`config.mk`:
```
export PLATFORM = ihp-sg13g2
export DESIGN_NAME = pipeline_stall_controller
export DESIGN_NICKNAME = d
export VERILOG_FILES = /design/src/rtl/pipeline_stall_controller.sv
export SDC_FILE = /design/constraint.sdc
export NUM_CORES = 1
export LEC_CHECK = 0
export ABC_CLOCK_PERIOD_IN_PS = 2200
export BUFFER_PORTS_ARGS = -buffer_cell sg13g2_buf_2
export CAP_MARGIN = 25
export CORE_AREA = 18 18 81 84
export DETAILED_ROUTE_END_ITERATION = 8
export DIE_AREA = 0 0 99 102
export PLACE_DENSITY_LB_ADDON = 0.15
export SETUP_SLACK_MARGIN = 0.5
export SYNTH_ARGS = -nofsm -noshare
export SYNTH_HDL_FRONTEND = slang
export SYNTH_SLANG_ARGS = --single-unit
```
`constraint.sdc`:
```
create_clock -name clk -period 2.2 [get_ports clk]
set_clock_uncertainty 0.05 [all_clocks]
set_input_delay 0.66 -clock clk [delete_from_list [all_inputs] [get_ports clk]]
set_output_delay 0.66 -clock clk [all_outputs]
set_load 0.05 [all_outputs]
```
`src/rtl/pipeline_stall_controller.sv`:
```
// Stall/flush arbiter for the 5-stage MIPS pipeline, with a mult/div wait FSM and timeout.
// Optional saturating performance counters are enabled by defining STALL_PERF_COUNTERS_EN.
module pipeline_stall_controller #(
    parameter int MD_TIMEOUT = 64,
    parameter int CNT_WIDTH  = 32
) (
    input  logic clk,
    input  logic reset,
    input  logic Stall_IF,
    input  logic Stall_ID,
    input  logic Flush_EX,
    input  logic Branch_Taken_EX,
    input  logic Jump_ID,
    input  logic MD_Start_EX,
    input  logic MD_Done,
    output logic PC_Enable,
    output logic IFID_Enable,
    output logic IFID_Flush,
    output logic IDEX_Enable,
    output logic IDEX_Flush,
    output logic EXMEM_Flush,
    output logic MD_Busy,
    output logic MD_Error
`ifdef STALL_PERF_COUNTERS_EN
    ,
    output logic [CNT_WIDTH-1:0] Stall_Cycles,
    output logic [CNT_WIDTH-1:0] Flush_Count
`endif
);

    localparam int WCNT_W = $clog2(MD_TIMEOUT) + 1;
    localparam logic [WCNT_W-1:0] WCNT_LAST = WCNT_W'(MD_TIMEOUT - 1);
    localparam logic [WCNT_W-1:0] WCNT_ONE  = WCNT_W'(1);

    typedef enum logic {
        ST_RUN     = 1'b0,
        ST_MD_WAIT = 1'b1
    } state_t;

    state_t            r_state;
    state_t            w_state_nxt;
    logic [WCNT_W-1:0] r_wait_cnt;
    logic [WCNT_W-1:0] w_wait_cnt_nxt;
    logic              r_md_error;
    logic              w_err_set;
    logic              w_load_use;
    logic              w_md_release;

    assign w_load_use   = Stall_IF | Stall_ID | Flush_EX;
    assign w_md_release = MD_Done | (r_wait_cnt == WCNT_LAST);

    always_ff @(posedge clk or posedge reset) begin
        if (reset) begin
            r_state    <= ST_RUN;
            r_wait_cnt <= '0;
            r_md_error <= 1'b0;
        end else begin
            r_state    <= w_state_nxt;
            r_wait_cnt <= w_wait_cnt_nxt;
            if (w_err_set) begin
                r_md_error <= 1'b1;
            end
        end
    end

    always_comb begin
        w_state_nxt    = r_state;
        w_wait_cnt_nxt = r_wait_cnt;
        w_err_set      = 1'b0;
        PC_Enable      = 1'b1;
        IFID_Enable    = 1'b1;
        IFID_Flush     = 1'b0;
        IDEX_Enable    = 1'b1;
        IDEX_Flush     = 1'b0;
        EXMEM_Flush    = 1'b0;
        MD_Busy        = 1'b0;

        if (reset) begin
            // Hold every stage and inject bubbles for as long as reset is asserted.
            w_state_nxt    = ST_RUN;
            w_wait_cnt_nxt = '0;
            PC_Enable      = 1'b0;
            IFID_Enable    = 1'b0;
            IDEX_Enable    = 1'b0;
            IFID_Flush     = 1'b1;
            IDEX_Flush     = 1'b1;
            EXMEM_Flush    = 1'b1;
        end else begin
            unique case (r_state)
                ST_RUN: begin
                    w_wait_cnt_nxt = '0;
                    if (Branch_Taken_EX) begin
                        IFID_Flush = 1'b1;
                        IDEX_Flush = 1'b1;
                    end else if (MD_Start_EX && !MD_Done) begin
                        w_state_nxt = ST_MD_WAIT;
                        PC_Enable   = 1'b0;
                        IFID_Enable = 1'b0;
                        IDEX_Enable = 1'b0;
                        EXMEM_Flush = 1'b1;
                    end else if (w_load_use) begin
                        // A concurrent jump is dropped here and re-presents next cycle.
                        PC_Enable   = !Stall_IF;
                        IFID_Enable = !Stall_ID;
                        IDEX_Flush  = Flush_EX;
                    end else if (Jump_ID) begin
                        IFID_Flush = 1'b1;
                    end
                end
                ST_MD_WAIT: begin
                    if (w_md_release) begin
                        w_state_nxt    = ST_RUN;
                        w_wait_cnt_nxt = '0;
                        w_err_set      = !MD_Done;
                    end else begin
                        w_wait_cnt_nxt = r_wait_cnt + WCNT_ONE;
                        PC_Enable      = 1'b0;
                        IFID_Enable    = 1'b0;
                        IDEX_Enable    = 1'b0;
                        EXMEM_Flush    = 1'b1;
                        MD_Busy        = 1'b1;
                    end
                end
                default: begin
                    w_state_nxt = ST_RUN;
                end
            endcase
        end
    end

    assign MD_Error = r_md_error;

`ifdef STALL_PERF_COUNTERS_EN
    function automatic logic [CNT_WIDTH-1:0] sat_inc(input logic [CNT_WIDTH-1:0] v);
        return (&v) ? v : v + CNT_WIDTH'(1);
    endfunction

    logic [CNT_WIDTH-1:0] r_stall_cycles;
    logic [CNT_WIDTH-1:0] r_flush_count;

    always_ff @(posedge clk or posedge reset) begin
        if (reset) begin
            r_stall_cycles <= '0;
            r_flush_count  <= '0;
        end else begin
            if (!PC_Enable) begin
                r_stall_cycles <= sat_inc(r_stall_cycles);
            end
            if (IFID_Flush || IDEX_Flush) begin
                r_flush_count <= sat_inc(r_flush_count);
            end
        end
    end

    assign Stall_Cycles = r_stall_cycles;
    assign Flush_Count  = r_flush_count;
`endif

endmodule

```
==> results of run 1 <==
==> where the power goes <==
| part | switching (uW) | total [uW] | internal (uW) |
|---|---|---|---|
| Clock | 33.3 | 61.9 | 28.4 |
| Sequential | 0.764 | 219 | 218 |
| Combinational | 28.1 | 60.2 | 32.1 |
| Total | 62.2 | 341 | 279 |
==> cell type report <==
| cell class | instances | area [um^2] |
|---|---|---|
| fill | 269 | 2660 |
| inverter | 3 | 18.1 |
| timing repair buffer | 26 | 408 |
| clock inverter | 1 | 5.44 |
| multi-input combinational | 44 | 454 |
| clock buffer | 3 | 27.2 |
| sequential | 9 | 441 |
==> path summary, 6_finish.rpt <==
path,to,slack [ns],cells after the start
hold / removal,r_wait_cnt[6],0.23,2
hold reg to reg,r_wait_cnt[6],0.23,2
setup / recovery,IFID_Flush,0.27,5
max in group asynchronous,r_wait_cnt[2],1.11,3
min in group asynchronous,r_state,0.83,3
setup reg to reg,r_wait_cnt[5],1.20,4
==> cell usage in the layout, fill, tap and decap left out <==
master / instances
buf_16: 3
nor2_2: 2
inv_2: 1
buf_1: 8
o21ai_1: 7
buf_8: 5
and2_2: 1
nand3_1: 3
nor2b_2: 2
nand4_1: 1
dfrbpq_1: 9
or4_1: 1
inv_1: 3
nand2_1: 1
and3_2: 2
nor2_1: 8
nand2b_1: 2
buf_4: 1
or2_2: 1
nand2_2: 2
xor2_1: 2
a21oi_1: 3
buf_2: 12
xnor2_1: 2
a22oi_1: 1
or3_2: 1
nand3b_1: 1
a21oi_2: 1
==> routing by layer <==
| metal | routed length [um] | part of all wire | vias up |
|---|---|---|---|
| Metal1 | - | - | 258 |
| Metal2 | 955 | 0.52 | 193 |
| Metal3 | 886 | 0.48 | 0 |
| Metal4 | 0 | 0 | 0 |
| Metal5 | 0 | 0 | - |
==> worst register-to-register path: cells and delay by family (launching register included) <==
kind | cells | stage delay, ns
flops | 1 | 0.24
buf+inv | 1 | 0.16
simple gates | 2 | 0.36
compound gates | 1 | 0.07
==> cell families after synthesis <==
logic type	after synthesis
buffers and inverters	4
AOI/OAI and AO/OA	12
xor gates and xnor gates	4
DFF	9
and+or+nand+nor	28
==> through the flow <==
stage	utilization	area [um^2]
floorplan	-	918
global placement	0.269	1080
detailed placement	0.269	1080
CTS	0.319	1280
global route	0.338	1350
finish	0.338	1350
==> what timing repair did <==
action,in CTS,in global routing
endpoints found under the setup margin,7,7
gates resized for setup,16,4
pin swaps,2,9
hold buffers,0,0
setup buffers,3,3
hold endpoints to repair,0,0
==> state kept, by name, indices dropped and copies added, names as in the netlist <==
| name | cells |
|---|---|
| r_wait_cnt | 7 |
| MD_Error | 1 |
| r_state | 1 |
==> reports/metrics.csv, run 1 <==
metric,value,unit
GRT Metal4 Usage,0,
yosys synthesis warning count,1,
max-slew violations,0,
top-count cell post-synth,nor2_1,
Final setup viols,0,
placed cell count,76,
Routed WL,1.84,mm
"Max stage delay cell, worst path",or4_1,
"Net Count, Synth",66,
routed via count,451,
max-fanout violation count,0,
gr ovfl total,0,
crit path time final,1.93,ns
area fraction of the dominant cell type after synthesis,0.490,
min-delay worst type,flip-flop to flip-flop,
critical path class,input port to primary output,
Peak VDD IR,0.546,mV
setup TNS,0,ns
drt pass-1 iters,3,
mapped cell area,900,um^2
Max clock buf depth,2,
worst flop-to-flop path startpoint,r_wait_cnt[0],
busiest grt layer,Metal2,
vias in the first global route,505,
# diodes,0,
First DRT Iteration DRCs,44,
xor-xnor portion of the synthesized cell area,0.0645,
power density cells,252,mW/mm^2
IO Port Bufs,16,
crit path launch type,input port,
CTS clock-pin slew for the worst setup and hold paths,0.05,ns
WL per Instance,21.4,um
most frequent cells after synthesis,"nor2_1, dfrbpq_1, o21ai_1, a21oi_1",
number of synthesized register bits,9,
CP endpoint kind,primary output,
"delay-heaviest family, CP",simple AND/OR/NAND/NOR gates,
simple-gate area share of the yosys netlist,0.288,
total CTS buffers,3,
register area share after synthesis,0.490,
outcome,completed,
detailed placer's ending HPWL,1.41,mm
GRT Util Overall,0.0282,
routed vias/inst,5.24,
worst endpoint required time,1.49,ns
ratio of cells with drive above 1 in the final layout,0.395,
Slew @ Worst Pin,0.210,ns
dpl ws,0.241,ns
Die Wd,99,um
Final Non-Filler Cells,86,
period utilisation layout,0.878,
CTS tree,built,
main flop type after synthesis,dfrbpq_1,
Clock Sinks,9,
Leak,0.174,uW
synthesis-to-layout area growth,50.4,%
clk root buf,buf_2,
RSZ-0062 raised after global routing,true,
Pwr Total,341,uW
compound-cell area share of the yosys netlist,0.123,
gate count of the mapped netlist,57,
fin nets,96,
Crit path largest cell delay,0.18,ns
Tapcell Cnt,0,
num rows,17,
largest family of logic cells by synthesized area,simple AND/OR/NAND/NOR gates,
Post-DRT Antenna Nets,0,
core area,0.00401,mm^2
max cap viols,0,
post-route setup slack,0.268,ns
GR Util Metal3,0.0468,
Initial Utilization,0.224,
H-tree depth,1,
Slew Limit Headroom,0.916,
die height,102,um
Peak Freq,518,MHz
final hold viol count,0,
Worst setup startpoint,Flush_EX,
Synth area leaders,"dfrbpq_1, nor2_1, o21ai_1",
Final Hold Slack,0.233,ns
# IOs,17,
proportion of synthesized area in mux cells,0,
hold_sp,r_wait_cnt[6],
insertion delay to the later sink of the worst-skew pair,0.15,ns
"Critical Path, Cell by Cell",buf_16 -> nand2b_1 -> or4_1 -> a22oi_1 -> buf_8,
worst-path maximum fanout,2,
full die area,0.0101,mm^2
global-route wire length before repair,3.10,mm
largest net degree at the start of global routing,9,
Residual DRC,0,
arrival time worst endpoint,1.22,ns
initial antenna violation count,0,
"Buf+Inv Stages, Crit Path",2,
"Distinct cells, synth",21,
Metal2 usage,0.0677,
mean post-synth cell area,15.8,um^2
"area leader, netlist",dfrbpq_1,
GP Congestion,0.497,
(Power assumes the default switching activity.)
==> inputs of run 2 (changes only) <==
Settings changed: ABC_AREA set to 1.
==> run 2 against run 1 <==
Compared with the run above:
- sequential share of layout area down 8.0 points
- non-clock buffer count up 36
- register-to-register slack got worse by 0.74 ns
- via count grew 35%
- count of clock-buffer cells in the layout stayed put
- critical path type is now input port to flip-flop
==> reports/metrics.csv, run 2 <==
metric,value,unit
outcome,completed,
yosys synthesis warning count,1,
Multi-input gate area,394,um^2
drt pass-1 iters,4,
Pwr Total,379,uW
"commonest non-fill, non-tap cells in the layout","buf_1, buf_2, inv_1",
total CTS buffers,3,
Top reg by flops,r_wait_cnt,
final hold viol count,0,
hold-critical path depth,2,
Routed WL,2.59,mm
FILL cells,252,
H-tree depth,1,
R2R Setup Slk,0.46,ns
Residual DRC,0,
synthesis-to-layout area growth,112,%
Final setup viols,0,
full die area,0.0101,mm^2
Clock Sinks,9,
area fraction of the dominant cell type after synthesis,0.518,
largest net degree at the start of global routing,7,
gate count of the mapped netlist,60,
# diodes,0,
Placement Cell Area,0.00106,mm^2
crit path launch type,input port,
post-route setup slack,0.154,ns
number of synthesized register bits,9,
detailed placer's ending HPWL,1.33,mm
top-count cell post-synth,inv_1,
Reg2Reg Depth,19,
ratio of cells with drive above 1 in the final layout,0.389,
worst flop-to-flop path startpoint,r_state,
First DRT Iteration DRCs,27,
gr ovfl total,0,
hold_sp,r_wait_cnt[6],
clk root buf,buf_2,
CP endpoint kind,flip-flop,
"Hold-fix buffers, CTS",0,
global-route wire length before repair,3.84,mm
IO Port Bufs,16,
vias in the first global route,622,
max reg flops,7,
Die Wd,99,um
min-delay worst type,flip-flop to flip-flop,
arrival time worst endpoint,2.05,ns
max-slew violations,0,
Critical R2R Capture,r_state,
setup TNS,0,ns
# IOs,17,
"Net Count, Synth",69,
core area,0.00401,mm^2
Metal2 wire length,1.49,mm
Sequential Area,445,um^2
power density cells,210,mW/mm^2
Slew @ Worst Pin,0.158,ns
insertion delay to the later sink of the worst-skew pair,0.16,ns
worst-path maximum fanout,2,
Tapcell Cnt,0,
critical path class,input port to flip-flop,
Metal4 WL,118,um
Util after Layout,0.450,
Hold Path Sink,r_wait_cnt[6],
Peak VDD IR,0.748,mV
die height,102,um
dpl ws,0.223,ns
"Distinct cells, synth",15,
max cap viols,0,
initial antenna violation count,0,
routed vias/inst,4.84,
crit path time final,2.05,ns
Max clock buf depth,2,
Slew Limit Headroom,0.937,
Initial Utilization,0.212,
"area leader, netlist",dfrbpq_1,
Post-DRT Antenna Nets,0,
fin nets,136,
period utilisation layout,0.930,
CTS clock-pin slew for the worst setup and hold paths,0.06,ns
GRT Util Overall,0.0353,
most frequent cells after synthesis,"inv_1, dfrbpq_1, nor2_1, nor3_1",
register area share after synthesis,0.518,
final instance area,0.00181,mm^2
WL per Instance,20.5,um
routed via count,610,
Peak Freq,489,MHz
worst endpoint required time,2.20,ns
"most common cell after layout, fill and taps aside",buf_1,
Synth area leaders,"dfrbpq_1, inv_1, nor2_1",
GP Congestion,0.491,
num rows,17,
Leak,0.153,uW
max-fanout violation count,0,
mean post-synth cell area,14.2,um^2
mapped cell area,851,um^2
main flop type after synthesis,dfrbpq_1,
CTS tree,built,
Metal3 wire len,977,um
RSZ-0062 raised after global routing,true,
## run 2: cell families after synthesis
| kind of cell | count (synthesis) | share of synthesized area |
|---|---|---|
| AO/OA/AOI/OAI | 7 | 0.0746 |
| buffers and inverters | 12 | 0.0768 |
| flip-flops | 9 | 0.518 |
| AND/OR/NAND/NOR | 32 | 0.330 |
## run 2: per-stage QoR
| stage | hold slack [ns] | cells |
|---|---|---|
| finish | 0.243 | 126 |
| global route | 0.272 | 126 |
| CTS | 0.238 | 113 |
| detailed placement | 0.220 | 80 |
| global placement | 0.223 | 80 |
| floorplan | 0.208 | 60 |
## run 2: timing repair
item | in CTS | in global routing
resized for setup | 34 | 15
cloned | 0 | 0
pin swaps | 12 | 7
setup buffers | 29 | 13
endpoints found under the hold margin | 0 | 0
setup endpoints to repair | 7 | 8
## run 2: metal layers
layer | global-route usage | vias up | part of all wire
Metal5 | 0 | - | 0
Metal4 | 0.00658 | 0 | 0.046
Metal3 | 0.0502 | 13 | 0.38
Metal2 | 0.0889 | 268 | 0.58
Metal1 | - | 329 | -
## run 2: how the worst max path moves through the flow
stage | start | end | slack (ns) | depth (start not counted)
6_report | Branch_Taken_EX | r_state | 0.15 | 20
5_1_grt | Branch_Taken_EX | r_state | 0.07 | 20
4_1_cts | r_wait_cnt[1] | IFID_Enable | 0.31 | 8
3_5_place_dp | MD_Done | MD_Busy | 0.22 | 6
3_3_place_gp | MD_Done | MD_Busy | 0.22 | 6
2_1_floorplan | Branch_Taken_EX | IFID_Enable | -0.03 | 4
## run 2: area by class of cell
cell class,instances,share of cell area
multi-input cells,39,0.218
repair buffers,62,0.461
clock buffers,3,0.0151
flip-flops and latches,9,0.246
inverters,12,0.0563
clock inverters,1,0.00302
## run 2: power breakdown
part	internal [uW]	total (uW)	switching (uW)
logic	53.3	91.2	37.9
clock network	28.6	68.6	40.0
registers	218	219	0.583
total	300	379	78.4
## run 2: worst max-delay path: stages
cell and delay [ns]:
buf_16 0.06, nor2_2 0.05, nand3_1 0.11, buf_1 0.10
buf_1 0.07, buf_1 0.07, buf_1 0.06, buf_2 0.07
buf_1 0.06, buf_2 0.07, buf_1 0.06, buf_1 0.06
buf_1 0.07, buf_1 0.06, buf_1 0.07, buf_2 0.08
buf_1 0.07, buf_1 0.06, buf_1 0.07, a21oi_2 0.06
